[src/rtl/swc_sequencer.sv]
// swc_sequencer: expands a count-to-zero request into Swc LD0/LD1/LD2 + CCU/CCD, SWCSEQ_SKIPLOAD_EN skips loads of bytes the Swc already holds
`ifndef Swc_NOP
`define Swc_NOP 4'h0
`endif
`ifndef Swc_LD0
`define Swc_LD0 4'h1
`endif
`ifndef Swc_LD1
`define Swc_LD1 4'h2
`endif
`ifndef Swc_LD2
`define Swc_LD2 4'h3
`endif
`ifndef Swc_CCU
`define Swc_CCU 4'h4
`endif
`ifndef Swc_CCD
`define Swc_CCD 4'h5
`endif

module swc_sequencer (
  input  logic        clock,
  input  logic        reset,
  input  logic        req_valid,
  output logic        req_ready,
  input  logic [23:0] req_value,
  input  logic        req_dir,
  input  logic        abort,
  output logic [11:0] swc_inst,
  output logic        swc_inst_en,
  input  logic [23:0] swc_counter,
  input  logic        swc_ready,
  output logic        busy,
  output logic        done,
  output logic        aborted,
  output logic        fault
);
  typedef enum logic [2:0] {IDLE, LOAD0, LOAD1, LOAD2, START, RUN, STOP, FAULT} state_t;
  state_t state, nxt;
  logic [23:0] val, val_n;
  logic dir, dir_n, acc, en_n, done_n, abd_n;
  logic [2:0] skip_now;
  logic [2:1] skip, skip_n;
  logic [11:0] inst_n;
  assign acc = req_valid && req_ready;
`ifdef SWCSEQ_SKIPLOAD_EN
  assign skip_now = {req_value[23:16] == swc_counter[23:16], req_value[15:8] == swc_counter[15:8],
                     req_value[7:0] == swc_counter[7:0]};
`else
  assign skip_now = 3'b000;
`endif
  assign val_n = acc ? req_value : val;
  assign dir_n = acc ? req_dir : dir;
  assign skip_n = acc ? skip_now[2:1] : skip;
  always_comb begin
    nxt = state;
    if (state != FAULT && !swc_ready) nxt = FAULT;
    else
      case (state)
        IDLE:    nxt = !req_valid ? IDLE : !skip_now[0] ? LOAD0 : !skip_now[1] ? LOAD1 : !skip_now[2] ? LOAD2 : START;
        LOAD0:   nxt = abort ? STOP : !skip[1] ? LOAD1 : !skip[2] ? LOAD2 : START;
        LOAD1:   nxt = abort ? STOP : !skip[2] ? LOAD2 : START;
        LOAD2:   nxt = abort ? STOP : START;
        START:   nxt = val == 24'd0 ? IDLE : abort ? STOP : RUN;
        RUN:     nxt = swc_counter == 24'd0 ? IDLE : abort ? STOP : RUN;
        STOP:    nxt = IDLE;
        default: nxt = FAULT;
      endcase
  end
  assign done_n = nxt == IDLE && (state == START || state == RUN);
  assign abd_n = nxt == IDLE && state == STOP;
  assign en_n = nxt inside {LOAD0, LOAD1, LOAD2, STOP} || (nxt == START && val_n != 24'd0);
  assign inst_n = nxt == LOAD0 ? {`Swc_LD0, val_n[7:0]} :
                  nxt == LOAD1 ? {`Swc_LD1, val_n[15:8]} :
                  nxt == LOAD2 ? {`Swc_LD2, val_n[23:16]} :
                  (nxt == START && val_n != 24'd0) ? {dir_n ? `Swc_CCU : `Swc_CCD, 8'h00} :
                  {`Swc_NOP, 8'h00};
  always_ff @(posedge clock) begin
    if (reset) begin
      state <= IDLE;
      val <= '0;
      dir <= 1'b0;
      skip <= '0;
      swc_inst <= {`Swc_NOP, 8'h00};
      swc_inst_en <= 1'b0;
      req_ready <= 1'b1;
      busy <= 1'b0;
      done <= 1'b0;
      aborted <= 1'b0;
      fault <= 1'b0;
    end else begin
      state <= nxt;
      val <= val_n;
      dir <= dir_n;
      skip <= skip_n;
      swc_inst <= inst_n;
      swc_inst_en <= en_n;
      req_ready <= nxt == IDLE;
      busy <= nxt != IDLE && nxt != FAULT;
      done <= done_n;
      aborted <= abd_n;
      fault <= nxt == FAULT;
    end
  end
endmodule

[config.mk]
export PLATFORM = asap7
export DESIGN_NAME = swc_sequencer
export DESIGN_NICKNAME = d
export VERILOG_FILES = /design/src/rtl/swc_sequencer.sv
export SDC_FILE = /design/constraint.sdc
export NUM_CORES = 1
export LEC_CHECK = 0
export ABC_AREA = 1
export BUFFER_PORTS_ARGS = -buffer_cell BUFx2_ASAP7_75t_R
export CORE_MARGIN = 1
export CORE_UTILIZATION = 55
export CORNER = WC
export CTS_CLUSTER_DIAMETER = 5
export DETAILED_ROUTE_END_ITERATION = 10
export GPL_ROUTABILITY_DRIVEN = 0
export PLACE_DENSITY_LB_ADDON = 0.2
export SLEW_MARGIN = 15
export SYNTH_ARGS = -nofsm -noshare
export SYNTH_HDL_FRONTEND = slang
export SYNTH_SLANG_ARGS = --single-unit
export TNS_END_PERCENT = 20
[constraint.sdc]
# times in ps, capacitances in fF
create_clock -name clock -period 980 [get_ports clock]
set_input_delay 49 -clock clock [delete_from_list [all_inputs] [get_ports clock]]
set_output_delay 49 -clock clock [all_outputs]
set_load 2 [all_outputs]
Word-level counts from Yosys, hierarchy flattened
Index checks and enable logic that the tools add are counted.
{"block": "totals", "mem_count": 0, "reg_bits": 46, "input_bits": 54, "ramBits": 0, "romBits": 0, "out_inout_bits": 18, "elab_cells": 61, "latch_bits": 0}
{"block": "classes", "n_lt_le_gt_ge": 0, "n_div": 0, "mux": 16, "n_shift": 0, "n_addsub": 0, "n_mul": 0, "n_eq_ne": 14, "n_reduce_logical": 18, "bitwise": 1}
{"op": "$logic_not 24->1", "count": 2}
{"op": "$mux 24", "count": 1}
{"op": "$reduce_bool 24->1", "count": 1}
{"op": "$pmux 3 s7", "count": 1}
{"op": "$mux 10", "count": 2}
{"op": "$eq 3x3->1 const B", "count": 6}
{"op": "$mux 9", "count": 2}
{"op": "$mux 3", "count": 5}
{"op": "$eq 3x2->1 const B", "count": 4}
{"op": "$eq 3x1->1 const B", "count": 2}
{"op": "$logic_and 1x1->1", "count": 6}
{"op": "$logic_not 3->1", "count": 2}
{"op": "$ne 3x3->1 const B", "count": 2}
{"op": "$reduce_or 5->1", "count": 1}
{"op": "$mux 2", "count": 2}
{"op": "$reduce_bool 4->1", "count": 1}
{"op": "$mux 1", "count": 3}
{"op": "$reduce_bool 3->1", "count": 1}
{"op": "$logic_or 1x1->1", "count": 2}
{"op": "$reduce_or 2->1", "count": 1}
{"op": "$logic_not 1->1", "count": 1}
{"op": "$not 1->1", "count": 1}

Longest topological paths before layout
Gate-level depths: netlist of run 1.
{"block": "depth", "depth_word": 10, "ltp_mapped": 12, "ltp_nobuf": 12}

Worst setup path before layout of run 1
Ideal clock, no wire load.
{"block": "synth_timing", "kind": "reg2reg", "start": "register state[2]", "end": "register swc_inst[1]", "path_stages_with_launch": 12, "synth_period_minus_slack_ps": 485.3, "setup_ps": 29.2, "path_buffers": 0, "arrival_ps": 456.1, "slack_ps": 494.7, "required_time_ps": 950.8, "cell_sequence": "DFFHQNx1 > INVx4 > NAND2x2 > NOR2x1 > INVx2 > AOI21x1 > NOR2x2 > AOI21x1 > OAI21x1 > NOR2x2 > AO21x1 > NOR2x2"}
{"block": "synth_via", "elab_chain_cells": 7, "elab_cells_between_ends": 17, "cone_classes": "eq/ne: 10; mux: 5; reduce/logical: 2"}
{"element": "start: declaration", "line": "39", "text": "state_t state, nxt;"}
{"element": "start signal: assignment", "line": "92", "text": "state <= nxt;"}
{"element": "$eq 3x3->1 (tied with other cells)", "line": "59", "text": "case (state)"}
{"element": "$pmux 3 s7 or $logic_and 1x1->1 (tied branches)", "line": "59, 57"}
{"element": "$mux 3 *", "line": "57", "text": "if (state != FAULT && !swc_ready) nxt = FAULT;"}
{"element": "$eq 3x2->1", "line": "75", "text": "nxt == LOAD2 ? {`Swc_LD2, val_n[23:16]} :"}
{"element": "$mux 10", "line": "75"}
{"element": "$mux 10", "line": "74", "text": "nxt == LOAD1 ? {`Swc_LD1, val_n[15:8]} :"}
{"element": "$mux 9 *", "line": "73", "text": "assign inst_n = nxt == LOAD0 ? {`Swc_LD0, val_n[7:0]} :"}
{"element": "end signal: assignment", "line": "84", "text": "swc_inst <= {`Swc_NOP, 8'h00};"}
{"element": "end signal: assignment", "line": "96", "text": "swc_inst <= inst_n;"}
{"element": "end: declaration", "line": "29", "text": "output logic [11:0] swc_inst,"}
Mark *: on every way between the ends. The rest lies on a longest branch, timed or not.
A chain may end at the register's enable or synchronous reset.

Worst setup path after layout of run 1
{"block": "layout_timing", "start": "register req_ready", "end": "register swc_inst[8]"}
{"block": "layout_via", "elab_chain_cells": 8, "elab_cells_between_ends": 10, "cone_classes": "mux: 7; reduce/logical: 3"}
{"element": "start: declaration", "line": "25", "text": "output logic req_ready,"}
{"element": "start signal: assignment", "line": "86", "text": "req_ready <= 1'b1;"}
{"element": "start signal: assignment", "line": "98", "text": "req_ready <= nxt == IDLE;"}
{"element": "$logic_and 1x1->1 *", "line": "45", "text": "assign acc = req_valid && req_ready;"}
{"element": "$mux 24", "line": "52", "text": "assign val_n = acc ? req_value : val;"}
{"element": "$reduce_bool 24->1", "line": "76", "text": "(nxt == START && val_n != 24'd0) ? {dir_n ? `Swc_CCU : `Swc_CCD, 8'h00} :"}
{"element": "$logic_and 1x1->1", "line": "76"}
{"element": "$mux 9 *", "line": "76"}
{"element": "$mux 10 *", "line": "75"}
{"element": "$mux 10 *", "line": "74"}
{"element": "$mux 9 *", "line": "73"}
Marked as above.

==> flow_summary_export.csv, run 1 <==
group,metric,value,unit
run_status,result_of_the_run,"completed",
sta,timing_max_transition_violations_final,0,
worst_setup_path,timing.reg2reg.setup_slack,309,ps
sta,min_period_over_period,68.5,%
drt,drt-initial-drc-count,26,
layout,n_fill_cell,399,
hold_path,min_path_type,"input port to flip-flop",
sta,worst_pin_slew,225,ps
logic_synthesis,async_flop_share,0,%
clock_tree,cts.path.max_buffers,2,
drt,sum_of_m3_wire_segment_lengths_after_detailed_routing,293,um
layout,growth_of_design_area_from_synthesis_to_finish,19.2,%
layout,postLayoutCellArea,44.9,um^2
layout,finalNetCount,448,
floorplanning,die_area,106,um^2
clock_tree,cts.reportedPaths.clkPinSlew,64,ps
sta,fin_skew,9.57,ps
worst_setup_path,timing.critical_path.from_type,"flip-flop",
clock_tree,cts_tree,"built",
logic_synthesis,synthFlopType,"DFFHQNx1_ASAP7_75t_R",
drt,post_drt_wl_per_cell,1.46,um
logic_synthesis,syn-instance-count,325,
layout,most-common-layout-cells,"BUFx2_ASAP7_75t_R, NOR2x1_ASAP7_75t_R, INVx1_ASAP7_75t_R",
sta,final.setup.tns,0,ps
floorplanning,core_area,66.5,um^2
power,pwr_density_cell,2530,nW/um^2
placed_design,hpwl,548,um
power,peakVddDrop,1130,uV
worst_setup_path,timing.critical_path.to_type,"flip-flop",
placed_design,port_buffers,70,
logic_synthesis,synthDominantAreaCellType,"DFFHQNx1_ASAP7_75t_R",
worst_setup_path,r2r_end,"swc_inst[8]",
sta,setup_repair_after_global_routing_missed_its_margin,"false",
logic_synthesis,syn_area,37.7,um^2
worst_setup_path,critical_path.endpoint,"swc_inst[8]",
placed_design,pre_cts_slack,326,ps
logic_synthesis,yosys_warnings,1,
logic_synthesis,mappedNetlistNets,379,
clock_tree,post-cts-setup-buffer-count,0,
global_route,grt_max_degree,30,
layout,diodes,0,
global_route,track_usage,8.09,%
placed_design,placed_area,43.8,um^2
power,p_leak,504,nW
sta,layout_min_cycle_time,671,ps
global_route,grt_overflow,0,
floorplanning,num_io_pins,72,
clock_tree,worstSkewPairLatency,85,ps
sta,hold_viol_final,0,
global_route,first_pass_grt_wire_length,1.13,mm
clock_tree,postCtsResizedCells,0,
worst_setup_path,crit_path_start,"req_ready",
sta,final_setup_viols,0,
drt,routed_via_density,5.78,
sta,layout_setup_ws,309,ps
logic_synthesis,synth_area_leaders,"DFFHQNx1_ASAP7_75t_R, NOR2x1_ASAP7_75t_R, NAND2x1_ASAP7_75t_R",
drt,m2_length,275,um
drt,drc,0,
logic_synthesis,synth-seq-cells,45,
layout,final_common_cell,"BUFx2_ASAP7_75t_R",
floorplanning,initial_utilization,56.7,%
logic_synthesis,synth_sequential_area_ratio,34.8,%
drt,first_pass_iters,2,
logic_synthesis,post_synth.cell_area_avg,0.116,um^2
logic_synthesis,post_synth_num_cell_types,24,
worst_setup_path,crit_path_max_fo,25,
logic_synthesis,yosysTopAreaCellShare,34.8,%
clock_tree,tritoncts_num_sinks,45,
sta,fmax,1490,MHz
layout,drive_above_1_share,32.2,%
global_route,vias_in_the_first_global_route,2627,
flow_run,cap_viol_max_count,0,
clock_tree,htree_levels,2,
drt,detailroute.wirelength.m4,62,um
worst_setup_path,critical_path_required,1042,ps
clock_tree,clock-root-buffer,"BUFx2_ASAP7_75t_R",
floorplanning,placementRows,30,
worst_setup_path,crit_type,"flip-flop to flip-flop",
worst_setup_path,rr_startpoint,"req_ready",
drt,route.vias.total,2629,
drt,drt_wl_total,663,um
clock_tree,cts_buffers,5,
floorplanning,die_width,10.3,um
floorplanning,die-height,10.3,um
drt,drt.antenna.violating_nets,0,
worst_setup_path,arrival,733,ps
worst_setup_path,timing.reg2reg.worst_path_depth,11,
sta,max-slew-margin-rel,29.8,%
==> report_power, final <==
part | switching, W | total [W] | leakage, nW | internal [W]
registers | 0.00000210 | 0.0000497 | 122 | 0.0000475
logic | 0.0000210 | 0.0000359 | 364 | 0.0000145
clock network | 0.0000140 | 0.0000279 | 17.6 | 0.0000139
==> state kept, by name (all words and copies together) (netlist names) <==
name,count
busy,1
swc_inst,11
state,3
req_ready,1
done,1
dir,1
aborted,1
fault,1
val,24
swc_inst_en,1
==> layout make-up <==
class	count	area, um^2	area share [%]
inverters	58	2.65	5.91
well taps	60	1.75	3.89
flip-flops and latches	45	13.1	29.2
clock inverters	1	0.0729	0.162
clock buffers	7	0.919	2.04
tie cells	1	0.0437	0.0974
multi-input cells	210	21.0	46.8
repair buffers	73	5.32	11.8
==> layer usage <==
metal / vias to the layer above / part of all wire, % / track usage [%]
M1: 1129 / - / -
M2: 1324 / 41 / 18.2
M3: 140 / 44 / 15.0
M4: 36 / 9.4 / 3.52
M5: 0 / 4.7 / 3.00
M6: 0 / 0 / 0
M7: - / 0 / 0
==> worst min path at each step <==
stage | to | from | slack, ps | cells after the start
2_1_floorplan | state[2] | reset | 64 | 2
3_3_place_gp | swc_inst[8] | req_dir | 101 | 3
3_5_place_dp | swc_inst[8] | req_dir | 101 | 3
4_1_cts | fault | swc_ready | 3 | 3
5_1_grt | val[17] | req_value[17] | 6 | 4
6_report | val[17] | req_value[17] | 12 | 4
==> metrics by stage <==
step                hold WS, ps  total power (W)  std cells  utilization (%)
finish                     12.5         0.000114        455             67.6
global route               6.05         0.000117        455             67.6
CTS                        2.81         0.000114        454             67.5
detailed placement          101        0.0000874        445             65.9
global placement            101        0.0000872        445             65.9
floorplan                  64.3        0.0000801        325                -
==> cells by family after synthesis <==
| logic type | count (synthesis) | synth area share [%] |
|---|---|---|
| flops | 45 | 34.8 |
| other cells | 1 | 0.116 |
| compound gates | 65 | 17.7 |
| buf+inv | 69 | 9.21 |
| simple gates | 145 | 38.2 |
==> worst max-delay path: stages, from the launching register on <==
cell	delay [ps]
DFFHQNx1_ASAP7_75t_R	86
INVx1_ASAP7_75t_R	51
NAND2x1_ASAP7_75t_R	127
BUFx2_ASAP7_75t_R	134
NOR2x1_ASAP7_75t_R	41
AO21x1_ASAP7_75t_R	52
AND4x1_ASAP7_75t_R	37
NAND2x1_ASAP7_75t_R	21
NOR3x1_ASAP7_75t_R	21
INVx1_ASAP7_75t_R	21
NAND3x1_ASAP7_75t_R	27
OAI21x1_ASAP7_75t_R	22
==> cells in the mapped netlist, drive strengths merged (6+ instances only) <==
cell and n:
NAND2 38, BUF 11, AO21 27, AOI21 15
OA21 10, DFFHQN 45, NOR2 68, NAND3 6
NOR3 7, INV 58, OAI21 13, AND2 19
==> repair_timing <==
item | CTS | global route
setup endpoints to repair | 0 | 0
endpoints found under the hold margin | 1 | 1
hold buffers | 1 | 1
Power figures use the tool's default switching activity.
==> run 2: changes to the inputs <==
- CORE_UTILIZATION: 55 -> 54
- clock period: 980 -> 662 ps (I/O delays scaled with it)
==> flow_summary_export.csv, run 2 (synthesis gave the netlist of run 1 again) <==
group,metric,value,unit
run_status,result_of_the_run,"completed",
placed_design,placed_area,43.9,um^2
power,switching_component_of_the_power,0.0000553,W
layout,postLayoutCellArea,46.2,um^2
drt,first_pass_iters,3,
sta,final_setup_viols,0,
power,p_seq_share,43.4,%
worst_setup_path,timing.critical_path.from_type,"flip-flop",
layout,growth_of_design_area_from_synthesis_to_finish,22.6,%
drt,post_drt_wl_per_cell,1.44,um
power,internal_pwr_total,0.000113,W
placed_design,pre_cts_slack,132,ps
worst_setup_path,timing.reg2reg.setup_slack,120,ps
placed_design,hpwl,547,um
drt,drt-initial-drc-count,66,
layout,max_flop_register,"val",
layout,most-common-layout-cells,"BUFx2_ASAP7_75t_R, NOR2x1_ASAP7_75t_R, INVx1_ASAP7_75t_R",
sta,worst_pin_slew,224,ps
sta,timing_max_transition_violations_final,0,
floorplanning,die_width,10.4,um
clock_tree,cts.reportedPaths.clkPinSlew,68,ps
power,peakVddDrop,1360,uV
power,power_switching_share,32.7,%
floorplanning,die_area,107,um^2
drt,drc,0,
layout,final_common_cell,"BUFx2_ASAP7_75t_R",
layout,largest_reg_flops,24,
clock_tree,cts.path.max_buffers,2,
sta,max-slew-margin-rel,29.8,%
worst_setup_path,critical_path_required,725,ps
clock_tree,cts_buffers,5,
sta,min_period_over_period,81.8,%
flow_run,cap_viol_max_count,0,
power,clockPowerShare,24.5,%
worst_setup_path,arrival,604,ps
layout,drive_above_1_share,35.0,%
placed_design,port_buffers,70,
drt,drt.antenna.violating_nets,0,
sta,layout_setup_ws,120,ps
power,p_leak,521,nW
global_route,first_pass_grt_wire_length,1.14,mm
power,share_comb_of_total_power,32.1,%
drt,routed_via_density,5.78,
sta,final.setup.tns,0,ps
layout,finalNetCount,465,
layout,n_fill_cell,394,
sta,fmax,1850,MHz
power,pwr_density_cell,3670,nW/um^2
global_route,track_usage,8.18,%
clock_tree,post-cts-setup-buffer-count,0,
clock_tree,worstSkewPairLatency,82,ps
floorplanning,initial_utilization,55.9,%
sta,layout_min_cycle_time,542,ps
drt,drt_wl_total,681,um
floorplanning,core_area,67.4,um^2
global_route,grt_overflow,0,
floorplanning,placementRows,30,
sta,fin_skew,9.69,ps
global_route,vias_in_the_first_global_route,2664,
sta,hold_viol_final,0,
worst_setup_path,worstPathCellList,"INVx1 -> NAND2x1 -> BUFx3 -> NOR2x1 -> AO21x1 -> NAND2x1 -> NOR2x1 -> NAND3x1 -> NOR3x1 -> INVx1 -> NAND3x1 -> OAI21x1",
sta,setup_repair_after_global_routing_missed_its_margin,"false",
layout,diodes,0,
clock_tree,tritoncts_num_sinks,45,
floorplanning,die-height,10.4,um
clock_tree,htree_levels,2,
clock_tree,clock-root-buffer,"BUFx2_ASAP7_75t_R",
worst_setup_path,crit_path_max_fo,30,
hold_path,min_path_type,"input port to flip-flop",
worst_setup_path,crit_type,"flip-flop to flip-flop",
layout,reg_top3,"val x24, swc_inst x11, state x3",
worst_setup_path,crit_path_max_incr_delay,87,ps
floorplanning,num_io_pins,72,
worst_setup_path,timing.critical_path.to_type,"flip-flop",
global_route,grt_max_degree,31,
worst_setup_path,cpMaxStageDelayCell,"BUFx3_ASAP7_75t_R",
clock_tree,cts_tree,"built",
drt,route.vias.total,2726,
-- run 2: worst paths after layout --
kind                                   start           to  cells after the start
worst max-delay path               req_ready  swc_inst[8]                     12
worst min-delay path            req_value[5]       val[5]                      4
worst max register to register     req_ready  swc_inst[8]                     12
worst min register to register        val[8]       val[8]                      2
-- run 2: timing repair --
action / 4_1_cts / 5_1_grt
hold buffers: 15 / 2
resized for setup: 0 / 0
hold endpoints to repair: 15 / 2
-- run 2: metal layers --
layer | vias up | GRT usage [%] | routed length [um]
M4 | 39 | 2.83 | 51
M5 | 0 | 3.37 | 37
M1 | 1163 | - | -
M6 | 0 | 0 | 0
M3 | 142 | 15.2 | 304
M2 | 1382 | 18.8 | 288
M7 | - | 0 | 0
-- run 2: final cells by class --
type                    instances  area, um^2  area share [%]
clock buffers                   7       0.919            1.99
well taps                      60        1.75            3.79
inverters                      58        2.65            5.75
repair buffers                 90        6.58            14.2
tie cells                       1      0.0437          0.0947
clock inverters                 1      0.0729           0.158
flip-flops and latches         45        13.1            28.4
multi-input cells             210        21.0            45.6
-- run 2: worst max-delay path, delay by kind of cell (launching register included) --
kind                   cells  cell delay [ps]
buffers and inverters      3              155
AND/OR/NAND/NOR            7              202
AO/OA/AOI/OAI              2               71
flip-flops                 1               86
-- run 2: metrics by stage --
| stage | utilization (%) | power, W | hold WS, ps | std cells |
|---|---|---|---|---|
| detailed placement | 65.2 | 0.000129 | 87.1 | 447 |
| finish | 68.5 | 0.000169 | 5.22 | 472 |
| global route | 68.5 | 0.000175 | 1.14 | 472 |
| global placement | 65.2 | 0.000129 | 85.8 | 447 |
| CTS | 68.3 | 0.000170 | 0.422 | 470 |
| floorplan | - | 0.000118 | 48.4 | 325 |
-- run 2: power groups by stage --
| stage | sequential, W | combinational [W] | clock [W] |
|---|---|---|---|
| finish | 0.0000735 | 0.0000543 | 0.0000414 |
| global route | 0.0000739 | 0.0000574 | 0.0000436 |
| CTS | 0.0000735 | 0.0000544 | 0.0000419 |
| detailed placement | 0.0000761 | 0.0000531 | 0 |
| global placement | 0.0000761 | 0.0000529 | 0 |
| floorplan | 0.0000758 | 0.0000426 | 0 |
